--- config.mk ---
export PLATFORM = asap7
export DESIGN_NAME = tqvp_waveforms_mc
export DESIGN_NICKNAME = d
export VERILOG_FILES = /design/src/rtl/tqvp_waveforms_pkg.sv /design/src/rtl/tqvp_waveforms_fifo.sv /design/src/rtl/tqvp_waveforms_mc.sv
export SDC_FILE = /design/constraint.sdc
export NUM_CORES = 1
export LEC_CHECK = 0
export CAP_MARGIN = 20
export CORE_ASPECT_RATIO = 1.5
export CORE_UTILIZATION = 55
export CORNER = TC
export DETAILED_ROUTE_END_ITERATION = 10
export DONT_BUFFER_PORTS = 1
export PLACE_DENSITY = 0.73
export SYNTH_ARGS = -nofsm -noshare
export SYNTH_HDL_FRONTEND = slang
export SYNTH_SLANG_ARGS = --single-unit
export TNS_END_PERCENT = 30
--- constraint.sdc ---
# times in ps, capacitances in fF
create_clock -name clk -period 620 [get_ports clk]
set_input_delay 62 -clock clk [delete_from_list [all_inputs] [get_ports clk]]
set_output_delay 62 -clock clk [all_outputs]
set_load 1 [all_outputs]
--- src/rtl/tqvp_waveforms_pkg.sv ---
// tqvp_waveforms: shared types and constants for the waveform plotter.
// Command kinds, sequencer states, register map and SSD1306 byte values.
package tqvp_waveforms_pkg;

  typedef enum logic [1:0] {
    K_SAMPLE = 2'd0,
    K_RAW    = 2'd1,
    K_SEL    = 2'd2
  } kind_t;

  typedef enum logic [2:0] {
    S_IDLE,
    S_FETCH,
    S_SEL_CMD,
    S_PIXEL,
    S_SHIFT,
    S_DC_RESTORE
  } state_t;

  typedef struct packed {
    kind_t      kind;
    logic [7:0] data;
  } entry_t;

  localparam logic [3:0] A_SAMPLE = 4'h0;
  localparam logic [3:0] A_RAW    = 4'h1;
  localparam logic [3:0] A_CTRL   = 4'h2;
  localparam logic [3:0] A_SEL    = 4'h3;
  localparam logic [3:0] A_CLR    = 4'h4;
  localparam logic [3:0] A_STAT   = 4'h8;

  localparam logic [6:0] COL_HI   = 7'h02;
  localparam logic [6:0] COL_LO   = 7'h40;
  localparam logic [6:0] COL_EDGE = 7'h7E;

  localparam logic [7:0] CMD_PAGE   = 8'hB0;
  localparam logic [7:0] CMD_COL_LO = 8'h00;
  localparam logic [7:0] CMD_COL_HI = 8'h10;

  function automatic logic [6:0] pixel_col(
    input logic b,
    input logic last,
    input logic edg
  );
    if (edg && (b != last)) return COL_EDGE;
    else if (b)             return COL_HI;
    else                    return COL_LO;
  endfunction

endpackage

--- src/rtl/tqvp_waveforms_fifo.sv ---
// tqvp_waveforms_fifo: synchronous FIFO with level/full/empty.
// A push while full is accepted only when a pop happens in the same cycle.
module tqvp_waveforms_fifo
  import tqvp_waveforms_pkg::*;
#(
  parameter int DEPTH = 4,
  parameter int W     = $bits(entry_t),
  parameter int AW    = (DEPTH > 1) ? $clog2(DEPTH) : 1
) (
  input  logic         clk,
  input  logic         rst_n,
  input  logic         i_push,
  input  logic [W-1:0] i_wdata,
  input  logic         i_pop,
  output logic [W-1:0] o_rdata,
  output logic [AW:0]  o_level,
  output logic         o_full,
  output logic         o_empty
);

  logic [W-1:0] r_mem [DEPTH];
  logic [AW-1:0] r_wp;
  logic [AW-1:0] r_rp;
  logic [AW:0]   r_lvl;
  logic          w_push;
  logic          w_pop;

  assign o_level = r_lvl;
  assign o_full  = (r_lvl == (AW+1)'(DEPTH));
  assign o_empty = (r_lvl == '0);
  assign o_rdata = r_mem[r_rp];
  assign w_pop   = i_pop && !o_empty;
  assign w_push  = i_push && (!o_full || w_pop);

  always_ff @(posedge clk) begin
    if (w_push) r_mem[r_wp] <= i_wdata;
  end

  always_ff @(posedge clk) begin
    if (!rst_n) begin
      r_wp  <= '0;
      r_rp  <= '0;
      r_lvl <= '0;
    end else begin
      if (w_push) r_wp <= r_wp + 1'b1;
      if (w_pop)  r_rp <= r_rp + 1'b1;
      unique case ({w_push, w_pop})
        2'b10:   r_lvl <= r_lvl + 1'b1;
        2'b01:   r_lvl <= r_lvl - 1'b1;
        default: r_lvl <= r_lvl;
      endcase
    end
  end

endmodule

--- src/rtl/tqvp_waveforms_mc.sv ---
// tqvp_waveforms_mc: multi-track SSD1306 waveform plotter on TinyQV.
// Tagged command FIFO feeds a sequencer driving an SPI master on uo_out.
module tqvp_waveforms_mc
  import tqvp_waveforms_pkg::*;
#(
  parameter int FIFO_DEPTH  = 4,
  parameter int NUM_TRACKS  = 4,
  parameter int PRESC_W     = 4,
  parameter int RESET_PRESC = 4,
  parameter bit CPOL        = 1'b0
) (
  input  logic       clk,
  input  logic       rst_n,
  input  logic [7:0] ui_in,
  output logic [7:0] uo_out,
  input  logic [3:0] address,
  input  logic       data_write,
  input  logic [7:0] data_in,
  output logic [7:0] data_out
);

  localparam int LW = ((FIFO_DEPTH > 1) ? $clog2(FIFO_DEPTH) : 1) + 1;
  localparam int EW = $bits(entry_t);

  logic [PRESC_W-1:0] r_presc;
  logic r_dc_idle, r_cs_force, r_inv, r_edge, r_ovf;

  state_t r_state, nx_state, r_ret, nx_ret;
  entry_t r_ent, nx_ent, w_ent;
  logic [7:0] r_tx, nx_tx, r_bfr, nx_bfr, r_last, nx_last;
  logic [3:0] r_px, nx_px, r_half, nx_half;
  logic [1:0] r_idx, nx_idx;
  logic [2:0] r_track, nx_track;
  logic [PRESC_W-1:0] r_cnt, nx_cnt;
  logic r_sck, nx_sck, r_dc, nx_dc;

  logic w_push, w_pop, w_bad_sel, w_drop;
  logic w_full, w_empty, w_idle, w_cs_n;
  logic [EW-1:0] w_rdata;
  logic [LW-1:0] w_level;
  logic w_unused;

  assign w_unused = ^ui_in;

  always_comb begin
    w_push    = 1'b0;
    w_bad_sel = 1'b0;
    w_ent     = '{kind: K_SAMPLE, data: data_in};
    if (data_write) begin
      unique case (address)
        A_SAMPLE: w_push = 1'b1;
        A_RAW: begin
          w_push     = 1'b1;
          w_ent.kind = K_RAW;
        end
        A_SEL: begin
          w_ent = '{kind: K_SEL, data: {5'b0, data_in[2:0]}};
          if (int'(data_in[2:0]) >= NUM_TRACKS) w_bad_sel = 1'b1;
          else                                  w_push    = 1'b1;
        end
        default: ;
      endcase
    end
  end

  assign w_drop = w_push && w_full && !w_pop;

  tqvp_waveforms_fifo #(
    .DEPTH (FIFO_DEPTH),
    .W     (EW)
  ) u_fifo (
    .clk     (clk),
    .rst_n   (rst_n),
    .i_push  (w_push),
    .i_wdata (w_ent),
    .i_pop   (w_pop),
    .o_rdata (w_rdata),
    .o_level (w_level),
    .o_full  (w_full),
    .o_empty (w_empty)
  );

  always_ff @(posedge clk) begin
    if (!rst_n) begin
      r_presc    <= PRESC_W'(RESET_PRESC);
      r_dc_idle  <= 1'b0;
      r_cs_force <= 1'b1;
      r_inv      <= 1'b0;
      r_edge     <= 1'b0;
      r_ovf      <= 1'b0;
    end else begin
      if (data_write && address == A_CTRL) begin
        r_presc    <= PRESC_W'(data_in[3:0]);
        r_dc_idle  <= data_in[4];
        r_cs_force <= data_in[5];
        r_inv      <= data_in[6];
        r_edge     <= data_in[7];
      end
      if (data_write && address == A_CLR) r_ovf <= 1'b0;
      else if (w_drop || w_bad_sel)       r_ovf <= 1'b1;
    end
  end

  always_ff @(posedge clk) begin
    if (!rst_n) begin
      r_state <= S_IDLE;
      r_ret   <= S_IDLE;
      r_ent   <= '0;
      r_tx    <= '0;
      r_bfr   <= '0;
      r_last  <= '0;
      r_px    <= '0;
      r_half  <= '0;
      r_idx   <= '0;
      r_track <= '0;
      r_cnt   <= '0;
      r_sck   <= CPOL;
      r_dc    <= 1'b0;
    end else begin
      r_state <= nx_state;
      r_ret   <= nx_ret;
      r_ent   <= nx_ent;
      r_tx    <= nx_tx;
      r_bfr   <= nx_bfr;
      r_last  <= nx_last;
      r_px    <= nx_px;
      r_half  <= nx_half;
      r_idx   <= nx_idx;
      r_track <= nx_track;
      r_cnt   <= nx_cnt;
      r_sck   <= nx_sck;
      r_dc    <= nx_dc;
    end
  end

  // Every byte-launching branch reloads the prescaler and half-bit count.
  always_comb begin
    nx_state = r_state;
    nx_ret   = r_ret;
    nx_ent   = r_ent;
    nx_tx    = r_tx;
    nx_bfr   = r_bfr;
    nx_last  = r_last;
    nx_px    = r_px;
    nx_half  = r_half;
    nx_idx   = r_idx;
    nx_track = r_track;
    nx_cnt   = r_cnt;
    nx_sck   = r_sck;
    nx_dc    = r_dc;
    w_pop    = 1'b0;
    unique case (r_state)
      S_IDLE: begin
        if (!w_empty) begin
          w_pop    = 1'b1;
          nx_ent   = entry_t'(w_rdata);
          nx_state = S_FETCH;
        end
      end
      S_FETCH: begin
        unique case (r_ent.kind)
          K_RAW: begin
            nx_tx    = r_ent.data;
            nx_dc    = r_dc_idle;
            nx_ret   = S_IDLE;
            nx_state = S_SHIFT;
            nx_cnt   = r_presc;
            nx_half  = '0;
          end
          K_SAMPLE: begin
            nx_bfr   = r_ent.data;
            nx_px    = 4'd8;
            nx_state = S_PIXEL;
          end
          K_SEL: begin
            nx_track = r_ent.data[2:0];
            nx_idx   = '0;
            nx_dc    = 1'b0;
            nx_state = S_SEL_CMD;
          end
          default: nx_state = S_IDLE;
        endcase
      end
      S_SEL_CMD: begin
        nx_ret   = S_SEL_CMD;
        nx_state = S_SHIFT;
        nx_cnt   = r_presc;
        nx_half  = '0;
        nx_idx   = r_idx + 2'd1;
        unique case (r_idx)
          2'd0: nx_tx = CMD_PAGE | {5'b0, r_track};
          2'd1: nx_tx = CMD_COL_LO;
          2'd2: nx_tx = CMD_COL_HI;
          default: begin
            nx_state = S_DC_RESTORE;
            nx_dc    = r_dc_idle;
            nx_idx   = r_idx;
          end
        endcase
      end
      S_PIXEL: begin
        if (r_px == 4'd0) begin
          nx_state = S_IDLE;
        end else begin
          nx_bfr  = {r_bfr[6:0], 1'b0};
          nx_px   = r_px - 4'd1;
          nx_tx   = {r_inv,
                     pixel_col(r_bfr[7], r_last[r_track], r_edge)};
          nx_last[r_track] = r_bfr[7];
          nx_ret   = S_PIXEL;
          nx_state = S_SHIFT;
          nx_cnt   = r_presc;
          nx_half  = '0;
        end
      end
      S_SHIFT: begin
        if (r_cnt == '0) begin
          nx_cnt  = r_presc;
          nx_sck  = ~r_sck;
          nx_half = r_half + 4'd1;
          if (r_half[0]) nx_tx = {r_tx[6:0], 1'b0};
          if (r_half == 4'd15) begin
            nx_sck   = CPOL;
            nx_state = r_ret;
          end
        end else begin
          nx_cnt = r_cnt - PRESC_W'(1);
        end
      end
      S_DC_RESTORE: nx_state = S_IDLE;
      default:      nx_state = S_IDLE;
    endcase
  end

  assign w_idle = (r_state == S_IDLE) && w_empty;
  assign w_cs_n = r_cs_force &
                  !(r_state inside {S_SHIFT, S_SEL_CMD, S_PIXEL, S_FETCH});

  assign uo_out = {3'b000, r_dc, w_cs_n, r_tx[7], r_sck, 1'b0};

  always_comb begin
    data_out = '0;
    if (address == A_STAT)
      data_out = {4'(w_level), 1'b0, r_ovf, w_full, w_idle};
  end

endmodule
--- asap7_excerpts/config.mk ---
# Excerpt of asap7/config.mk
# The design's config.mk overrides what is set with ?=.
export DONT_USE_CELLS          = *x1p*_ASAP7* *xp*_ASAP7*
export DONT_USE_CELLS          += SDF* ICG*
export IO_PLACER_H             ?= M4
export IO_PLACER_V             ?= M5
export MIN_ROUTING_LAYER       ?= M2
export MIN_CLK_ROUTING_LAYER   ?= M4
export MAX_ROUTING_LAYER       ?= M7
--- asap7_excerpts/tech.lef ---
# Excerpt of asap7/lef/asap7_tech_1x_201209.lef
LAYER M1
  TYPE ROUTING ;
  DIRECTION VERTICAL ;
  PITCH 0.036 ;
  WIDTH 0.018 ;
END M1
LAYER M2
  TYPE ROUTING ;
  DIRECTION HORIZONTAL ;
  WIDTH 0.018 ;
  PITCH 0.045 0.036 ;
END M2
LAYER M3
  TYPE ROUTING ;
  DIRECTION VERTICAL ;
  PITCH 0.036 ;
  WIDTH 0.018 ;
END M3
LAYER M4
  TYPE ROUTING ;
  DIRECTION HORIZONTAL ;
  PITCH 0.048 ;
  WIDTH 0.024 ;
END M4
LAYER M5
  TYPE ROUTING ;
  DIRECTION VERTICAL ;
  PITCH 0.048 ;
  WIDTH 0.024 ;
END M5
LAYER M6
  TYPE ROUTING ;
  DIRECTION HORIZONTAL ;
  PITCH 0.064 ;
  WIDTH 0.032 ;
END M6
LAYER M7
  TYPE ROUTING ;
  DIRECTION VERTICAL ;
  PITCH 0.064 ;
  WIDTH 0.032 ;
  TYPE ROUTING ;
  DIRECTION VERTICAL ;
END M7
# Excerpt of asap7/lef/asap7sc7p5t_28_R_1x_220121a.lef
SITE asap7sc7p5t
  CLASS CORE ;
  SIZE 0.054 BY 0.270 ;
END asap7sc7p5t
--- asap7_excerpts/setRC.tcl ---
# Excerpt of asap7/setRC.tcl
# kohm/um and fF/um, for estimates until the routed wires are extracted.
set_layer_rc -layer M2 -resistance 4.62311E-02 -capacitance 1.84542E-01
set_layer_rc -layer M3 -resistance 3.63251E-02 -capacitance 1.53955E-01
set_layer_rc -layer M4 -resistance 2.03083E-02 -capacitance 1.89434E-01
set_layer_rc -layer M5 -resistance 1.93005E-02 -capacitance 1.71593E-01
set_layer_rc -layer M6 -resistance 1.18619E-02 -capacitance 1.76146E-01
set_layer_rc -layer M7 -resistance 1.25311E-02 -capacitance 1.47030E-01
set_wire_rc -signal -resistance 3.23151E-02 -capacitance 1.73323E-01
set_wire_rc -clock -resistance 5.13971E-02 -capacitance 1.44549E-01
--- asap7_excerpts/cells.lib ---
/* Parts of the Liberty data used for synthesis and timing (excerpt, values as in the source).
   Cells: for some kinds of gate, the type with the most instances after synthesis of the first run.
   It also covers part of the worst setup path after synthesis of the first run. Delay tables are
   given for some arcs of that path, cut to the rows and columns near its slews and loads. Of an
   arc's conditions, only those that set its delay on the path are kept. Units and nominal
   conditions, the same in each file, are given once. Other cells, attributes and tables are
   omitted. */
/* asap7/lib/NLDM/asap7sc7p5t_INVBUF_RVT_TT_nldm_220122.lib.gz */
library (asap7sc7p5t_INVBUF_RVT_TT_nldm_211120) {
  delay_model : table_lookup;
  capacitive_load_unit (1,ff);
  leakage_power_unit : "1pW";
  time_unit : "1ps";
  voltage_unit : "1V";
  nom_temperature : 25;
  nom_voltage : 0.7;
  operating_conditions (PVT_0P7V_25C) {
    process : 1;
    temperature : 25;
    voltage : 0.7;
  }
  lu_table_template (delay_template_7x7_x1) {
    variable_1 : input_net_transition;
    variable_2 : total_output_net_capacitance;
  }
  cell (BUFx6f_ASAP7_75t_R) {
    area : 0.1458;
    pin (Y) {
      direction : output;
      function : "A";
      timing () {
        related_pin : "A";
        timing_sense : positive_unate;
        timing_type : combinational;
        cell_fall (delay_template_7x7_x1) {
          index_1 ("10, 20, 40");
          index_2 ("5.76, 11.52, 23.04");
          values ( \
            "19.9362, 23.7036, 30.4251", \
            "23.4789, 27.2467, 33.9522", \
            "29.6023, 33.501, 40.2615" \
          );
        }
      }
    }
    pin (A) {
      direction : input;
      capacitance : 1.20287;
    }
  }
  cell (INVx1_ASAP7_75t_R) {
    area : 0.04374;
    leakage_power () {
      value : 51.1588;
    }
    pin (Y) {
      direction : output;
      function : "!A";
    }
    pin (A) {
      direction : input;
      capacitance : 0.619928;
    }
  }
}
/* asap7/lib/NLDM/asap7sc7p5t_OA_RVT_TT_nldm_211120.lib.gz */
library (asap7sc7p5t_OA_RVT_TT_nldm_211120) {
  lu_table_template (delay_template_7x7_x1) {
    variable_1 : input_net_transition;
    variable_2 : total_output_net_capacitance;
  }
  cell (OA21x2_ASAP7_75t_R) {
    area : 0.10206;
    leakage_power () {
      value : 177.822;
    }
    pin (Y) {
      direction : output;
      function : "(A1 * B) + (A2 * B)";
      timing () {
        related_pin : "B";
        timing_sense : positive_unate;
        timing_type : combinational;
        when : "(A1 * !A2)";
        cell_rise (delay_template_7x7_x1) {
          index_1 ("5, 10, 20");
          index_2 ("1.44, 2.88, 5.76");
          values ( \
            "21.7928, 25.4705, 31.8497", \
            "22.9436, 26.6196, 33.0126", \
            "25.2324, 28.9025, 35.2839" \
          );
        }
      }
    }
    pin (A1) {
      direction : input;
      capacitance : 0.554684;
    }
    pin (A2) {
      direction : input;
      capacitance : 0.584891;
    }
    pin (B) {
      direction : input;
      capacitance : 0.572654;
    }
  }
}
/* asap7/lib/NLDM/asap7sc7p5t_SEQ_RVT_TT_nldm_220123.lib */
library (asap7sc7p5t_SEQ_RVT_TT_nldm_220123) {
  lu_table_template (delay_template_7x7) {
    variable_1 : input_net_transition;
    variable_2 : total_output_net_capacitance;
  }
  cell (DFFHQNx1_ASAP7_75t_R) {
    area : 0.2916;
    leakage_power () {
      value : 229.737;
    }
    pin (QN) {
      direction : output;
      function : "IQN";
      timing () {
        related_pin : "CLK";
        timing_sense : non_unate;
        timing_type : rising_edge;
        cell_rise (delay_template_7x7) {
          index_1 ("5, 10");
          index_2 ("0.72, 1.44, 2.88");
          values ( \
            "46.8856, 51.7585, 59.6949", \
            "48.6113, 53.4897, 61.4278" \
          );
        }
      }
    }
    pin (CLK) {
      direction : input;
      capacitance : 0.474736;
    }
    pin (D) {
      direction : input;
      capacitance : 0.558822;
    }
    ff (IQN,IQNN) {
      clocked_on : "CLK";
      next_state : "!D";
    }
  }
}
/* asap7/lib/NLDM/asap7sc7p5t_SIMPLE_RVT_TT_nldm_211120.lib.gz */
library (asap7sc7p5t_SIMPLE_RVT_TT_nldm_211120) {
  lu_table_template (delay_template_7x7_x1) {
    variable_1 : input_net_transition;
    variable_2 : total_output_net_capacitance;
  }
  cell (AND4x1_ASAP7_75t_R) {
    area : 0.10206;
    pin (Y) {
      direction : output;
      function : "(A * B * C * D)";
      timing () {
        related_pin : "D";
        timing_sense : positive_unate;
        timing_type : combinational;
        cell_fall (delay_template_7x7_x1) {
          index_1 ("10, 20, 40");
          index_2 ("0.72, 1.44, 2.88");
          values ( \
            "17.7459, 20.509, 25.4792", \
            "21.4189, 24.1359, 29.1128", \
            "27.3522, 30.1761, 35.2053" \
          );
        }
      }
    }
    pin (A) {
      direction : input;
      capacitance : 0.59462;
    }
    pin (B) {
      direction : input;
      capacitance : 0.552521;
    }
    pin (C) {
      direction : input;
      capacitance : 0.549304;
    }
    pin (D) {
      direction : input;
      capacitance : 0.567779;
    }
  }
  cell (NAND2x1_ASAP7_75t_R) {
    area : 0.08748;
    leakage_power () {
      value : 91.2355;
    }
    pin (Y) {
      direction : output;
      function : "(!A) + (!B)";
      timing () {
        related_pin : "B";
        timing_sense : negative_unate;
        timing_type : combinational;
        cell_rise (delay_template_7x7_x1) {
          index_1 ("5, 10, 20");
          index_2 ("0.72, 1.44, 2.88");
          values ( \
            "8.419, 11.4826, 17.3441", \
            "10.162, 13.1686, 19.0423", \
            "13.3084, 16.7799, 22.6515" \
          );
        }
      }
    }
    pin (A) {
      direction : input;
      capacitance : 0.990183;
    }
    pin (B) {
      direction : input;
      capacitance : 0.990331;
    }
  }
  cell (NAND3x1_ASAP7_75t_R) {
    area : 0.16038;
    pin (Y) {
      direction : output;
      function : "(!A) + (!B) + (!C)";
      timing () {
        related_pin : "A";
        timing_sense : negative_unate;
        timing_type : combinational;
        cell_fall (delay_template_7x7_x1) {
          index_1 ("5, 10, 20");
          index_2 ("2.88, 5.76");
          values ( \
            "13.1814, 21.2321", \
            "14.6369, 22.7354", \
            "17.7969, 25.8329" \
          );
        }
      }
    }
    pin (A) {
      direction : input;
      capacitance : 1.29358;
    }
    pin (B) {
      direction : input;
      capacitance : 1.26033;
    }
    pin (C) {
      direction : input;
      capacitance : 1.208;
    }
  }
  cell (OR3x2_ASAP7_75t_R) {
    area : 0.10206;
    pin (Y) {
      direction : output;
      function : "(A) + (B) + (C)";
      timing () {
        related_pin : "A";
        timing_sense : positive_unate;
        timing_type : combinational;
        cell_fall (delay_template_7x7_x1) {
          index_1 ("10, 20");
          index_2 ("1.44, 2.88, 5.76");
          values ( \
            "33.7631, 37.9103, 44.5326", \
            "36.3587, 40.5017, 47.1283" \
          );
        }
      }
    }
    pin (A) {
      direction : input;
      capacitance : 0.59146;
    }
    pin (B) {
      direction : input;
      capacitance : 0.551112;
    }
    pin (C) {
      direction : input;
      capacitance : 0.58047;
    }
  }
}
* Yosys cells after proc, flatten, opt, wreduce, memory -nomap -nowiden
Memories as Yosys holds them, arrays and structs flattened. A register that Yosys moved wholly into a read port is not among the register bits.
Index checks and enable logic that the tools add are counted.
** Storage, ports and cells
- Register bits after elaboration :: 65
- Memories :: 1
- Memory bits (writable) :: 40
- Input bits :: 23
** Memory list
- u_fifo.r_mem :: words 4, bits a word 10, read ports 1, clocked after Yosys merged registers in 1, write ports 1, line tqvp_waveforms_fifo.sv:21 : logic [W-1:0] r_mem [DEPTH];
** Cells by class
- Add/sub/neg operators :: 8
- Magnitude comparators :: 3
- Muxes and demuxes :: 59
- Reduce and logical (&&, ||, !) cells :: 43
- Bitwise gates (word level) :: 5
- Equal/unequal tests :: 30
** Operator list (number)
- $mux 8 :: 7
- $mux 4 :: 8
- $pmux 4 s4 :: 2
- $pmux 8 s4 :: 1
- $pmux 8 s3 :: 1
- $mux 7 :: 3
- $mux 3 :: 6
- $pmux 3 s3 :: 2
- $reduce_and 3->1 :: 6
- $pmux 8 s2 :: 1
- $pmux 3 s5 :: 1
- $mux 1 :: 14
- $ne 2x2->1 const B :: 7
- $logic_not 4->1 :: 3
- $mux 10 :: 1
- $logic_and 1x1->1 :: 9
- $bwmux 8 :: 1
- $eq 4x2->1 const B :: 2
- $eq 4x4->1 const B :: 2
- $pmux 2 s2 :: 2
- $pmux 4 s2 :: 1
- $reduce_and 2->1 :: 4
- $sub 4x1->4 const B :: 2
- $add 2x1->2 const B :: 3
- 35 further kinds :: 59

* Depth between registers and ports, before layout
Gate-level depths: netlist of the first run.
- Depth after elaboration :: 8
- Depth in mapped cells :: 8

* Cells and area by module
Synthesis of the first run repeated with hierarchy kept, for this count alone.
** Unflattened totals
- Cells, all modules :: 739
- Area, all modules :: 89.609 sq um
** By module, submodules not included
- tqvp_waveforms_mc :: times used 1, sequential area each 19.537 sq um, cells each 451, area an instance 54.865 sq um
- tqvp_waveforms_fifo :: times used 1, sequential area each 14.288 sq um, cells each 288, area an instance 34.744 sq um

* Worst setup path before layout of the first run
No wires, ideal clock.
- Path type :: register to register
- From :: reg r_state[2]
- To :: mem u_fifo.r_mem[3][8] in the netlist's numbering
- Cell stages (with the launch flop) :: 9
- Setup slack :: 323.0 ps
- Buffers on the path :: 2
- Required time :: 602.2 ps
- Setup time :: 17.8 ps
- Arrival :: 279.2 ps
- Cells stage by stage :: DFFHQNx1 BUFx6f NAND3x1 AND4x1 OR3x2 OR3x1 BUFx6f NAND2x1 OA21x2
** Between the ends
- Cells in the longest elaborated chain, start to end :: 7
** Ends and longest elaborated chain
- start: declaration :: line tqvp_waveforms_mc.sv:28 : state_t r_state, nx_state, r_ret, nx_ret;
- start signal: assignment :: line tqvp_waveforms_mc.sv:120 : r_state <= nx_state;
- $logic_not 3->1 :: line tqvp_waveforms_mc.sv:152 : unique case (r_state)
- $mux 1 :: line tqvp_waveforms_mc.sv:152
- $logic_and 1x1->1 :: line tqvp_waveforms_fifo.sv:32 : assign w_pop = i_pop && !o_empty;
- $logic_or 1x1->1 :: line tqvp_waveforms_fifo.sv:33 : assign w_push = i_push && (!o_full || w_pop);
- $logic_and 1x1->1 :: line tqvp_waveforms_fifo.sv:33
- $mux 1 :: line tqvp_waveforms_fifo.sv:36 : if (w_push) r_mem[r_wp] <= i_wdata;
- $mux 1 (not written as such) :: line tqvp_waveforms_fifo.sv:36
- end: declaration :: line tqvp_waveforms_fifo.sv:21
Every way passes these cells.

* Worst setup path in the final report of the first run
- From :: reg r_state[2]
- To :: reg r_tx[3]
** Between the ends
- Cells in the longest elaborated chain, start to end :: 3
- Elaborated cells on any way between the ends :: 12
** Ends and longest elaborated chain
- $eq 3x2->1, or another cell as far along :: line tqvp_waveforms_mc.sv:152
- $ne 4x1->1 (no line), or another cell as far along
- $reduce_and 6->1 (no line)
- end signal: assignment :: line tqvp_waveforms_mc.sv:123 : r_tx <= nx_tx;
- end: declaration :: line tqvp_waveforms_mc.sv:30 : logic [7:0] r_tx, nx_tx, r_bfr, nx_bfr, r_last, nx_last;
Several ways; a longest one is shown, not always the timed one.
A chain may end at the register's enable or synchronous reset.

* The excerpt's cells in the synthesized netlist of the first run
** Cells by type
- NAND2x1 :: number 118, area 10.323 sq um
- DFFHQNx1 :: number 114, area 33.242 sq um
- OA21x2 :: number 71, area 7.246 sq um
- INVx1 :: number 71, area 3.106 sq um
- AND4x1 :: number 13, area 1.327 sq um
- BUFx6f :: number 5, area 0.729 sq um
- OR3x2 :: number 4, area 0.408 sq um
- NAND3x1 :: number 2, area 0.321 sq um
- other types (28) :: number 280, area 28.183 sq um
- total :: number 678, area 84.885 sq um

* Slew, load and delay along the worst setup path after synthesis of the first run
No wires, ideal clock.
** Start of the path
- Path type :: register to register
- Clock arrival at the launching flip-flop :: 0.0 ps
** Arc by arc
- DFFHQNx1 :: pins CLK -> QN, edge in and out rise -> rise, slew at the input 0.0 ps, load 2.81 fF, cell delay 57.6 ps
- BUFx6f :: pins A -> Y, edge in and out rise -> rise, slew at the input 36.6 ps, load 6.72 fF, cell delay 27.0 ps
- NAND3x1 :: pins A -> Y, edge in and out rise -> fall, slew at the input 14.9 ps, load 4.70 fF, cell delay 21.3 ps
- AND4x1 :: pins D -> Y, edge in and out fall -> fall, slew at the input 38.3 ps, load 1.06 fF, cell delay 28.2 ps
- OR3x2 :: pins A -> Y, edge in and out fall -> fall, slew at the input 11.4 ps, load 4.57 fF, cell delay 42.2 ps
- OR3x1 :: pins C -> Y, edge in and out fall -> fall, slew at the input 25.2 ps, load 2.85 fF, cell delay 41.5 ps
- BUFx6f :: pins A -> Y, edge in and out fall -> fall, slew at the input 26.2 ps, load 9.45 fF, cell delay 27.8 ps
- NAND2x1 :: pins B -> Y, edge in and out fall -> rise, slew at the input 15.8 ps, load 0.57 fF, cell delay 11.3 ps
- OA21x2 :: pins B -> Y, edge in and out rise -> rise, slew at the input 16.8 ps, load 0.56 fF, cell delay 22.3 ps
** At the end point
- Arrival :: 279.2 ps
- Required time :: 602.2 ps
- Setup slack :: 323.0 ps

==> results of run 1 <==
==> cell families after synthesis <==
kind of cell	after synthesis
other	1
buffers and inverters	124
AOI/OAI and AO/OA	177
and+or+nand+nor	257
DFF	114
xor gates and xnor gates	5
==> state kept, by name (all words and copies together) (netlist names), 3 cells and up <==
register,cells
u_fifo.o_level,3
r_track,3
r_tx,8
u_fifo.r_mem,40
r_half,4
r_presc,4
r_bfr,8
r_last,8
r_cnt,4
r_px,4
r_ent,10
r_state,3
==> area by class of cell <==
type                            count  area (sq um)
Tie cell                            6         0.262
Multi-Input combinational cell    439          44.1
Fill cell                         794          61.1
Tap cell                          112          3.27
Timing Repair Buffer               16          1.18
Inverter                           71          3.11
Clock buffer                       30          6.20
Sequential cell                   114          33.2
Clock inverter                      2         0.146
==> placed cells by master (no fill, tap or decap), types with 4 or more instances in the layout <==
master	Yosys	routed
TIELOx1_ASAP7_75t_R	1	6
AO32x1_ASAP7_75t_R	4	4
NAND2x1_ASAP7_75t_R	118	118
OAI21x1_ASAP7_75t_R	4	4
INVx1_ASAP7_75t_R	71	71
DFFHQNx1_ASAP7_75t_R	114	114
AND2x2_ASAP7_75t_R	17	17
BUFx10_ASAP7_75t_R	0	21
OR2x2_ASAP7_75t_R	9	9
BUFx2_ASAP7_75t_R	39	17
AND3x1_ASAP7_75t_R	19	19
XNOR2x2_ASAP7_75t_R	4	4
OA21x2_ASAP7_75t_R	71	71
AND4x1_ASAP7_75t_R	13	13
AOI21x1_ASAP7_75t_R	5	5
OA211x2_ASAP7_75t_R	59	59
OR3x1_ASAP7_75t_R	30	30
AOI211x1_ASAP7_75t_R	4	4
AO21x1_ASAP7_75t_R	21	21
NOR2x1_ASAP7_75t_R	25	25
OR3x2_ASAP7_75t_R	4	4
OR4x1_ASAP7_75t_R	8	8
==> Yosys cell counts <==
cell,n,area (sq um)
AND2x2_ASAP7_75t_R,17,1.49
AND2x4_ASAP7_75t_R,1,0.146
AND3x1_ASAP7_75t_R,19,1.66
AND4x1_ASAP7_75t_R,13,1.33
AND4x2_ASAP7_75t_R,3,0.350
AND5x1_ASAP7_75t_R,3,0.350
AO21x1_ASAP7_75t_R,21,1.84
AO221x1_ASAP7_75t_R,2,0.292
AO221x2_ASAP7_75t_R,1,0.160
AO32x1_ASAP7_75t_R,4,0.467
AOI211x1_ASAP7_75t_R,4,0.700
AOI21x1_ASAP7_75t_R,5,0.583
AOI221x1_ASAP7_75t_R,2,0.408
BUFx2_ASAP7_75t_R,39,2.84
BUFx3_ASAP7_75t_R,9,0.787
BUFx6f_ASAP7_75t_R,5,0.729
DFFHQNx1_ASAP7_75t_R,114,33.2
INVx1_ASAP7_75t_R,71,3.11
NAND2x1_ASAP7_75t_R,118,10.3
NAND3x1_ASAP7_75t_R,2,0.321
NAND3x2_ASAP7_75t_R,1,0.292
NOR2x1_ASAP7_75t_R,25,2.19
NOR3x1_ASAP7_75t_R,3,0.481
OA211x2_ASAP7_75t_R,59,6.88
OA21x2_ASAP7_75t_R,71,7.25
OA222x2_ASAP7_75t_R,1,0.175
OAI21x1_ASAP7_75t_R,4,0.467
OAI22x1_ASAP7_75t_R,3,0.437
OR2x2_ASAP7_75t_R,9,0.787
OR3x1_ASAP7_75t_R,30,2.62
OR3x2_ASAP7_75t_R,4,0.408
OR4x1_ASAP7_75t_R,8,0.816
OR5x1_ASAP7_75t_R,1,0.117
TIELOx1_ASAP7_75t_R,1,0.0437
XNOR2x2_ASAP7_75t_R,4,0.642
XOR2x2_ASAP7_75t_R,1,0.160
==> metrics by stage <==
step / instances / worst slack (ps) / total power [W] / hold slack (ps)
6_report: 790 / 201 / 0.000842 / 4.71
5_1_grt: 790 / 190 / 0.000863 / 0.464
4_1_cts: 786 / 201 / 0.000842 / 0.216
3_5_place_dp: 743 / 208 / 0.000542 / 59.9
3_3_place_gp: 743 / 207 / 0.000540 / 58.5
2_1_floorplan: 683 / 323 / 0.000536 / 56.4
==> per-layer routing <==
| layer | track usage | up-vias |
|---|---|---|
| M7 | 0 | - |
| M6 | 0 | 0 |
| M5 | 0.0299 | 0 |
| M4 | 0.0277 | 50 |
| M3 | 0.197 | 298 |
| M2 | 0.191 | 3137 |
| M1 | - | 2270 |
==> worst max-delay path, delay by kind of cell, from the launching register on <==
kind	cells	cell delay, ps
AOI/OAI and AO/OA	1	36
DFF	1	94
buffers and inverters	1	72
and+or+nand+nor	4	211
==> path summary, 6_finish.rpt <==
kind,start,end,slack (ps),cells past startpoint
setup / recovery,r_state[2],r_tx[3],201,6
hold / removal,data_in[6],u_fifo.r_mem[0][6],5,2
setup reg to reg,r_state[2],r_tx[3],201,6
hold reg to reg,r_tx[7],r_tx[7],60,1
==> power by group <==
| part | internal, W | leakage [nW] | switching (W) | total (W) |
|---|---|---|---|---|
| combinational | 0.000111 | 52.1 | 0.000115 | 0.000226 |
| clock | 0.000208 | 9.41 | 0.0000929 | 0.000300 |
| sequential | 0.000278 | 25.1 | 0.0000376 | 0.000315 |
| total | 0.000596 | 86.5 | 0.000246 | 0.000842 |
==> metrics.sh, run 1 <==
WORSTPATHREQUIRED_PS=700
FIN_TNS_SETUP_PS=0
CTS_MADE_BUFFERS=17
FP.DIEAREA_SQ_UM=209
CORE_AREA_SQ_UM=153
SYNTH.YOSYS.WARNINGS=1
FINAL-HOLD-VIOLATION-COUNT=0
GRT.TOTAL_USAGE=0.0918
MAXSLEWVIOLCOUNT=0
CTS_HOLD_BUFFERS=11
FINAL_DESIGN_AREA_NO_FILL_SQ_UM=91.5
SETUP.WORST_PATH.START_CLASS='flip-flop'
FINCLKSKEW_PS=11.5
GRT_FIRST_PASS_WIRELENGTH_UM=2500
MAX_ROOT_SINK_BUFFERS=2
NUMBER_OF_DETAILED_ROUTE_ITERATIONS_IN_THE_FIRST_PASS=4
DETAIL_ROUTE.DRC_VIOLATIONS=0
P_LEAK_nW=86.5
WORST_SLEW_MARGIN_REL=0.375
H_TREE_DEPTH_REPORTED_BY_CTS=4
ANT_NETS=0
SEQUENTIAL_AREA_SHARE_AFTER_SYNTHESIS=0.392
SYNTHESIS.AREA_PER_INSTANCE_SQ_UM=0.125
FLOORPLAN.IO_PINS=39
NUMCLOCKSINKS=114
FINAL.PERIOD_UTILIZATION=0.676
AVERAGE_ROUTED_WIRE_PER_STANDARD_CELL_UM=2.01
LONGEST_INDIVIDUAL_STAGE_DELAY_ON_THE_WORST_PATH_PS=94
INITIAL_UTILIZATION=0.556
POST-CTS-SETUP-BUFFERS=0
SYNTH.FF_LATCH_COUNT=114
SYNTH_COMB_AREA_LEADER='simple AND/OR/NAND/NOR gates'
CRITICAL-PATH-SLOWEST-CELL='DFFHQNx1_ASAP7_75t_R'
ROUTED-VIA-COUNT=5755
NNETSFINAL=688
PORT-BUFFER-COUNT=0
OUTCOME='completed'
COUNT_OF_CELL_TYPES_IN_THE_NETLIST=36
CRIT_PATH_MAX_FANOUT=12
FLOORPLAN.ROWS=56
POST_SYNTH_INSTANCE_AREA_SQ_UM=84.9
CLOCK_TREE.ROOT_CELL='BUFx4_ASAP7_75t_R'
VDD.IR_DROP.WORST_mV=3.15
PLACEMENT.CELL_AREA_SQ_UM=84.1
SETUP_REPAIR_AFTER_GLOBAL_ROUTING_MISSED_ITS_MARGIN='false'
ROUTED_VIA_DENSITY=7.28
TRITONCTS='done'
POWER_DENSITY_nW_PER_UM2=9200
MAX_CAP_VIOLATIONS=0
HOLD_PATH_CLASS='in -> reg'
CELL_CHAIN_CRITICAL_PATH='INVx1, OR3x2, AND4x2, OR3x2, OR3x2, OA211x2'
CRIT_PATH_FREQUENT_CELL='OR3x2_ASAP7_75t_R'
DIE_WIDTH_UM=12.1
GRT_PASS1_VIAS=5232
MAX_SLEW.WORST_PIN.SLEW_PS=200
ROUTED_WL_UM=1590
MAXIMUM_NUMBER_OF_PINS_ON_ONE_NET_BEFORE_GLOBAL_ROUTE_REPAIR=34
ROUTED.TOP_LAYER='M5'
SOURCE_TO_SINK_CLOCK_DELAY_AT_THE_LATER_PIN_OF_THE_WORST_SKEW_PAIR_PS=89
CHIPHEIGHT_UM=17.2
SYN-INSTANCE-COUNT=678
DETAIL_ROUTE.ITER0.VIOLATIONS=149
ROUTE.LAYER.M2.WL_UM=569
POST_SYNTH_AND_OR_NAND_NOR_AREA_FRACTION=0.279
ADDER_AND_MAJORITY_CELL_FRACTION_OF_THE_SYNTHESIZED_AREA=0
OVERFLOW=0
PATH_CLASS='reg -> reg'
M3WIRELENGTH_UM=832
DP_HPWL_UM=1040
SYNTH-COMPOUND-AREA-SHARE=0.232
TIMING.CRITICAL_PATH.TO_TYPE='flip-flop'
LAYOUT_STAGE_AREA_GROWTH_OVER_THE_SYNTHESIS_RESULT_PCT=7.83
TIMING.FINAL.SETUP_VIOLATIONS=0
SYNTHESIZED_AREA_FRACTION_OCCUPIED_BY_XOR_AND_XNOR_CELLS=0.00945
POST_CTS.RESIZED_INSTANCES=0
CRITICAL_PATH_ARRIVAL_PS=499
GP_CONGESTION=0.532
WORST_SETUP_HOLD_PATH_CLK_SLEW_PS=14
FINAL_PERIOD_MINUS_WORST_SETUP_SLACK_PS=419
FIN_UTIL=0.600
COUNT_OF_INSERTED_ANTENNA_DIODE_CELLS=0
ACHIEVABLE-FREQUENCY_MHz=2390
LAYOUT_CELL_SHARE_WITH_DRIVE_STRENGTH_BEYOND_1=0.324
WL_M4_UM=130
Power figures use the tool's default switching activity.
==> run 2, diff against run 1 <==
clock period = 420 ps   (was 620 ps; I/O delays follow)
==> run 2 against run 1 <==
  * Clock skew is 6.0 ps lower
  * Register-to-register slack worse by 150 ps
  * Via count is 0.38% higher
  * Worst setup slack worse by 150 ps
  * Flip-flop and latch count stayed put
  * Clock power is 27% higher
  * Combinational power is 53% higher
  * Sequential power is 47% higher
  * Critical endpoint unchanged
  * Largest cell class unchanged
==> metrics.sh, run 2 (synthesized netlist as in run 1, its figures left out) <==
ANT_NETS=0
ACHIEVABLE-FREQUENCY_MHz=2720
CRIT_PATH_MAX_FANOUT=13
HOLD_PATH_CLASS='in -> reg'
REG_TOP3='u_fifo.r_mem x40, r_ent x10'
TRITONCTS='done'
H_TREE_DEPTH_REPORTED_BY_CTS=4
WORST_SLEW_MARGIN_REL=0.359
GRT_PASS1_VIAS=5451
OUTCOME='completed'
DETAIL_ROUTE.DRC_VIOLATIONS=0
DP.CELLS=751
FINAL_PERIOD_MINUS_WORST_SETUP_SLACK_PS=367
VDD.IR_DROP.WORST_mV=5.74
GP_CONGESTION=0.536
ROUTED-VIA-COUNT=5777
CTS_MADE_BUFFERS=17
CLOCK_TREE.ROOT_CELL='BUFx4_ASAP7_75t_R'
WHS_PATH_DEPTH=3
NUMCLOCKSINKS=114
FIN_TNS_SETUP_PS=0
GRT.TOTAL_USAGE=0.0936
SOURCE_TO_SINK_CLOCK_DELAY_AT_THE_LATER_PIN_OF_THE_WORST_SKEW_PAIR_PS=84
DIE_WIDTH_UM=12.1
LAYOUT_STAGE_AREA_GROWTH_OVER_THE_SYNTHESIS_RESULT_PCT=8.45
OVERFLOW=0
HOLD_SLACK_PS=4.50
SETUP_REPAIR_AFTER_GLOBAL_ROUTING_MISSED_ITS_MARGIN='false'
PORT-BUFFER-COUNT=0
PATH_CLASS='reg -> reg'
SOURCE_OF_THE_WORST_REGISTER_TO_REGISTER_TIMING_PATH='r_state[0]'
INITIAL_UTILIZATION=0.556
CRITICAL_PATH_ARRIVAL_PS=441
TIMING.FINAL.SETUP_VIOLATIONS=0
FINCLKSKEW_PS=5.48
LAYOUT_CELL_SHARE_WITH_DRIVE_STRENGTH_BEYOND_1=0.342
LAYOUT.CELLS.NON_FILLER=808
COUNT_OF_INSERTED_ANTENNA_DIODE_CELLS=0
CORE_AREA_SQ_UM=153
MAXIMUM_NUMBER_OF_PINS_ON_ONE_NET_BEFORE_GLOBAL_ROUTE_REPAIR=61
CHIPHEIGHT_UM=17.2
HOLD_END='u_fifo.r_mem[0][9]'
GRT_FIRST_PASS_WIRELENGTH_UM=2540
FINAL.PERIOD_UTILIZATION=0.875
FLOORPLAN.ROWS=56
ROUTED_VIA_DENSITY=7.15
R2R_SETUP_SLK_PS=53
STARTPOINT='r_state[0]'
REG2REGPATHDEPTH=6
POST-CTS-SETUP-BUFFERS=0
MAX_CAP_VIOLATIONS=0
FP.DIEAREA_SQ_UM=209
MAX_ROOT_SINK_BUFFERS=2
FINAL_COMMON_CELL='NAND2x1_ASAP7_75t_R'
DP_HPWL_UM=1080
DETAIL_ROUTE.ITER0.VIOLATIONS=125
LARGEST_REGISTER='u_fifo.r_mem'
AVERAGE_ROUTED_WIRE_PER_STANDARD_CELL_UM=1.94
ROUTED_WL_UM=1570
WORST_SETUP_HOLD_PATH_CLK_SLEW_PS=13
POWER_DENSITY_nW_PER_UM2=12900
FINAL-HOLD-VIOLATION-COUNT=0
MAXSLEWVIOLCOUNT=0
NNETSFINAL=706
SETUP.WORST_PATH.START_CLASS='flip-flop'
FLOORPLAN.IO_PINS=39
TIMING.CRITICAL_PATH.TO_TYPE='flip-flop'
NUMBER_OF_DETAILED_ROUTE_ITERATIONS_IN_THE_FIRST_PASS=4
MAX_SLEW.WORST_PIN.SLEW_PS=205
HOLD_START='address[1]'
MAX_FFS_PER_REGISTER=40
R2R-END='r_tx[3]'
MOSTFREQUENTLAYOUTCELLS='118 x NAND2x1_ASAP7_75t_R, 114 x DFFHQNx1_ASAP7_75t_R, 71 x INVx1_ASAP7_75t_R, 71 x OA21x2_ASAP7_75t_R, 59 x OA211x2_ASAP7_75t_R'
WORSTPATHREQUIRED_PS=493
FINAL.FILL_COUNT=814
P_LEAK_nW=87.5
[run 2: worst max path at each step]
stage	to	slack, ps	depth (start not counted)
global route	r_tx[3]	42	6
global placement	r_tx[3]	67	6
CTS	r_tx[3]	57	6
finish	r_tx[3]	53	6
detailed placement	r_tx[3]	63	6
floorplan	u_fifo.r_mem[3][8]	123	8
[run 2: what timing repair did]
action / CTS / global route
hold buffers: 24 / 1
gates resized for setup: 0 / 0
endpoints found under the hold margin: 99 / 2
[run 2: worst max-delay path, cell delays in order, from the launching register on]
cell and delay (ps):
DFFHQNx1_ASAP7_75t_R 98, INVx1_ASAP7_75t_R 25, OR3x2_ASAP7_75t_R 49, AND4x2_ASAP7_75t_R 43, OR3x2_ASAP7_75t_R 54, OR3x2_ASAP7_75t_R 48
OA211x2_ASAP7_75t_R 36
[run 2: power breakdown]
part	total, W	switching, W	leakage (nW)	internal (W)
logic	0.000346	0.000177	54.6	0.000169
clock network	0.000382	0.000128	7.76	0.000255
registers	0.000463	0.0000531	25.1	0.000410
[run 2: layout make-up]
cell class,count,area [sq um],share of cell area
clock buffer,32,5.44,0.0591
inverter,71,3.11,0.0337
sequential,114,33.2,0.361
multi-input combinational,439,44.1,0.479
tap,112,3.27,0.0355
timing repair buffer,34,2.61,0.0283
tie,6,0.262,0.00285
[run 2: layer usage]
metal | track usage | wire [um]
M2 | 0.197 | 576
M3 | 0.203 | 846
M4 | 0.0260 | 107
M5 | 0.0265 | 39
M6 | 0 | 0
M7 | 0 | 0
[run 2: stage by stage]
stage                     worst slack, ps  total power [W]  utilization  instance area, sq um
after detailed placement             63.5         0.000809        0.555                  84.8
after floorplan                       123         0.000791            -                  85.1
final                                52.7          0.00119        0.603                  92.1
after global routing                 42.4          0.00122        0.603                  92.1
after CTS                            56.5          0.00119        0.602                  92.0
after global placement               66.5         0.000804        0.555                  84.8
==> run 3, diff against run 2 <==
ABC_AREA = 1   (was default)
==> run 3 against run 2 <==
  * Hold slack improved by 0.57 ps
  * Power increased by 22%
  * Via count down 3.4%
  * Design area is 2.2% higher
  * Global-route usage fell by 0.30 points
  * Die area up 1.2%
  * Register-to-register slack improved by 6 ps
  * Critical path type unchanged
==> metrics.sh, run 3 <==
SYNTH.FF_LATCH_COUNT=114
WORST_SLEW_MARGIN_REL=0.353
WORST_SETUP_HOLD_PATH_CLK_SLEW_PS=14
GP_CONGESTION=0.527
DIE_WIDTH_UM=12.2
COUNT_OF_INSERTED_ANTENNA_DIODE_CELLS=0
FINAL_COMMON_CELL='DFFHQNx1_ASAP7_75t_R'
FP.DIEAREA_SQ_UM=211
ROUTED_WL_UM=1510
WORSTPATHREQUIRED_PS=489
POSTSYNTH.TOPFLOPCELL='DFFHQNx1_ASAP7_75t_R'
OUTCOME='completed'
FLOORPLAN.ROWS=56
OVERFLOW=0
SYNTHTOPCELLSBYCOUNT='114 x DFFHQNx1_ASAP7_75t_R, 99 x NAND2x1_ASAP7_75t_R, 77 x OA21x2_ASAP7_75t_R, 70 x INVx1_ASAP7_75t_R, 63 x AO21x1_ASAP7_75t_R'
NNETSFINAL=729
CORE_AREA_SQ_UM=153
WHS_PATH_DEPTH=3
YOSYSMOSTFREQUENTCELL='DFFHQNx1_ASAP7_75t_R'
SYN-INSTANCE-COUNT=693
LAYOUT_CELL_SHARE_WITH_DRIVE_STRENGTH_BEYOND_1=0.295
INITIAL_UTILIZATION=0.561
POST_SYNTH_INSTANCE_AREA_SQ_UM=86.0
MAX_SLEW.WORST_PIN.SLEW_PS=207
FINAL.PERIOD_UTILIZATION=0.860
MAX_ROOT_SINK_BUFFERS=2
GRT_PASS1_VIAS=5240
PORT-BUFFER-COUNT=0
CELL_CHAIN_CRITICAL_PATH='AND2x4, NAND2x1, NAND2x1, INVx1, NOR2x1, INVx1, OR3x1, BUFx3, NAND2x1, OA21x2, BUFx2'
CTS_MADE_BUFFERS=17
GRT.TOTAL_USAGE=0.0906
FLOORPLAN.IO_PINS=39
MOSTFREQUENTLAYOUTCELLS='114 x DFFHQNx1_ASAP7_75t_R, 99 x NAND2x1_ASAP7_75t_R, 77 x OA21x2_ASAP7_75t_R'
SYNTHESIS.AREA_PER_INSTANCE_SQ_UM=0.124
NUMCLOCKSINKS=114
POST-PLACE-WS_PS=70.8
H_TREE_DEPTH_REPORTED_BY_CTS=4
TRITONCTS='done'
CRIT_PATH_FREQUENT_CELL='NAND2x1_ASAP7_75t_R'
DETAIL_ROUTE.DRC_VIOLATIONS=0
LARGEST_REGISTER='u_fifo.r_mem'
ANT_NETS=0
AVERAGE_ROUTED_WIRE_PER_STANDARD_CELL_UM=1.82
COUNT_OF_CELL_TYPES_IN_THE_NETLIST=32
FINAL-HOLD-VIOLATION-COUNT=0
MAXIMUM_NUMBER_OF_PINS_ON_ONE_NET_BEFORE_GLOBAL_ROUTE_REPAIR=48
MAXSLEWVIOLCOUNT=0
LAYOUT_STAGE_AREA_GROWTH_OVER_THE_SYNTHESIS_RESULT_PCT=9.30
LONGEST_INDIVIDUAL_STAGE_DELAY_ON_THE_WORST_PATH_PS=71
ROUTE.LAYER.M2.WL_UM=564
DETAIL_ROUTE.ITER0.VIOLATIONS=114
P_LEAK_nW=85.4
FINAL_PERIOD_MINUS_WORST_SETUP_SLACK_PS=361
CRIT_PATH_MAX_FANOUT=20
FIN_TNS_SETUP_PS=0
POWER_DENSITY_nW_PER_UM2=15400
SYNTH.YOSYS.WARNINGS=1
SOURCE_TO_SINK_CLOCK_DELAY_AT_THE_LATER_PIN_OF_THE_WORST_SKEW_PAIR_PS=85
WL_M4_UM=91
HOLD_PATH_CLASS='in -> reg'
GRT_FIRST_PASS_WIRELENGTH_UM=2480
POSTLAYOUTSETUPSLACKWORST_PS=58.9
VDD.IR_DROP.WORST_mV=5.33
CRITICAL_PATH_ARRIVAL_PS=431
M3WIRELENGTH_UM=810
SETUP.WORST_PATH.START_CLASS='flip-flop'
NETLIST_TOP_CELLS_AREA='DFFHQNx1_ASAP7_75t_R 39%, NAND2x1_ASAP7_75t_R 10%, OA21x2_ASAP7_75t_R 9.1%'
DP_HPWL_UM=1080
FINCLKSKEW_PS=6.43
TOP_CELL_TYPE_S_SHARE_OF_SYNTHESIZED_AREA=0.386
CRITICAL-PATH-SLOWEST-CELL='DFFHQNx1_ASAP7_75t_R'
SETUP_REPAIR_AFTER_GLOBAL_ROUTING_MISSED_ITS_MARGIN='false'
REG_TOP3='u_fifo.r_mem x40, r_ent x10'
ASYNC_FLOP_SHARE=0
CHIPHEIGHT_UM=17.3
TIMING.FINAL.SETUP_VIOLATIONS=0
ACHIEVABLE-FREQUENCY_MHz=2770
NUMBER_OF_DETAILED_ROUTE_ITERATIONS_IN_THE_FIRST_PASS=4
ROUTED-VIA-COUNT=5583
MAX_CAP_VIOLATIONS=0
SEQUENTIAL_AREA_SHARE_AFTER_SYNTHESIS=0.386
CLOCK_TREE.ROOT_CELL='BUFx4_ASAP7_75t_R'
REG2REGPATHDEPTH=11
TIMING.CRITICAL_PATH.TO_TYPE='flip-flop'
PATH_CLASS='reg -> reg'
MAX_FFS_PER_REGISTER=40
ROUTED_VIA_DENSITY=6.72
SYNTH_TOP_CELL_BY_AREA='DFFHQNx1_ASAP7_75t_R'
run 3: cell types whose count changed after synthesis, moves of 20 or more:
| cell | before | now |
|---|---|---|
| AO21x1_ASAP7_75t_R | 21 | 63 |
| OA211x2_ASAP7_75t_R | 59 | 17 |
| OAI21x1_ASAP7_75t_R | 4 | 28 |
| AOI21x1_ASAP7_75t_R | 5 | 28 |
| AND2x2_ASAP7_75t_R | 17 | 37 |
| OR3x1_ASAP7_75t_R | 30 | 10 |
run 3: logic make-up (layout without fill, tap and decap cells):
| logic type | after synthesis | after routing | synth area share |
|---|---|---|---|
| AO/OA/AOI/OAI | 230 | 230 | 0.285 |
| other | 1 | 6 | 0.000508 |
| buffers and inverters | 118 | 139 | 0.0763 |
| AND/OR/NAND/NOR | 227 | 227 | 0.246 |
| flip-flops | 114 | 114 | 0.386 |
| XOR/XNOR | 3 | 3 | 0.00559 |
run 3: where the power goes:
part / switching, W / internal [W]
registers: 0.0000621 / 0.000446
clock network: 0.000135 / 0.000235
logic: 0.000324 / 0.000246
run 3: stage by stage:
step | power [W] | hold WS (ps) | cells | area (sq um) | utilization
global route | 0.00150 | 1.41 | 831 | 94.0 | 0.613
CTS | 0.00145 | 0.103 | 830 | 94.0 | 0.612
floorplan | 0.00103 | 52.8 | 698 | 86.3 | -
global placement | 0.00107 | 47.6 | 779 | 87.3 | 0.569
detailed placement | 0.00108 | 47.2 | 779 | 87.3 | 0.569
finish | 0.00145 | 5.07 | 831 | 94.0 | 0.613
run 3: critical path, delay by kind of cell (launching register included):
kind                   cells  cell delay (ps)
AOI/OAI and AO/OA          1               23
buffers and inverters      4               98
DFF                        1               71
and+or+nand+nor            6              148
run 3: worst paths after layout:
kind,start,to,slack [ps]
worst max register to register,r_state[0],u_fifo.r_mem[1][0],59
worst min-delay path,address[1],u_fifo.r_mem[1][8],5
worst max-delay path,r_state[0],u_fifo.r_mem[1][0],59
worst min register to register,r_half[2],r_half[2],62
run 3: cell type report:
cell class	instances	area, sq um
clock buffers	26	4.78
clock inverters	6	0.467
fillers	774	59.5
inverters	76	3.41
multi-input cells	460	46.2
flip-flops and latches	114	33.2
well taps	112	3.27
tie cells	6	0.262
repair buffers	31	2.42
run 3: metal layers:
| metal | up-vias | part of all wire | global-route usage |
|---|---|---|---|
| M1 | 2315 | - | - |
| M2 | 3029 | 0.37 | 0.186 |
| M3 | 193 | 0.54 | 0.197 |
| M4 | 46 | 0.060 | 0.0280 |
| M5 | 0 | 0.028 | 0.0279 |
| M6 | 0 | 0 | 0 |
| M7 | - | 0 | 0 |
run 3: repair_timing:
action	CTS	global route
setup buffers	0	0
hold buffers	19	1
endpoints found under the hold margin	86	1
gates resized for setup	0	0
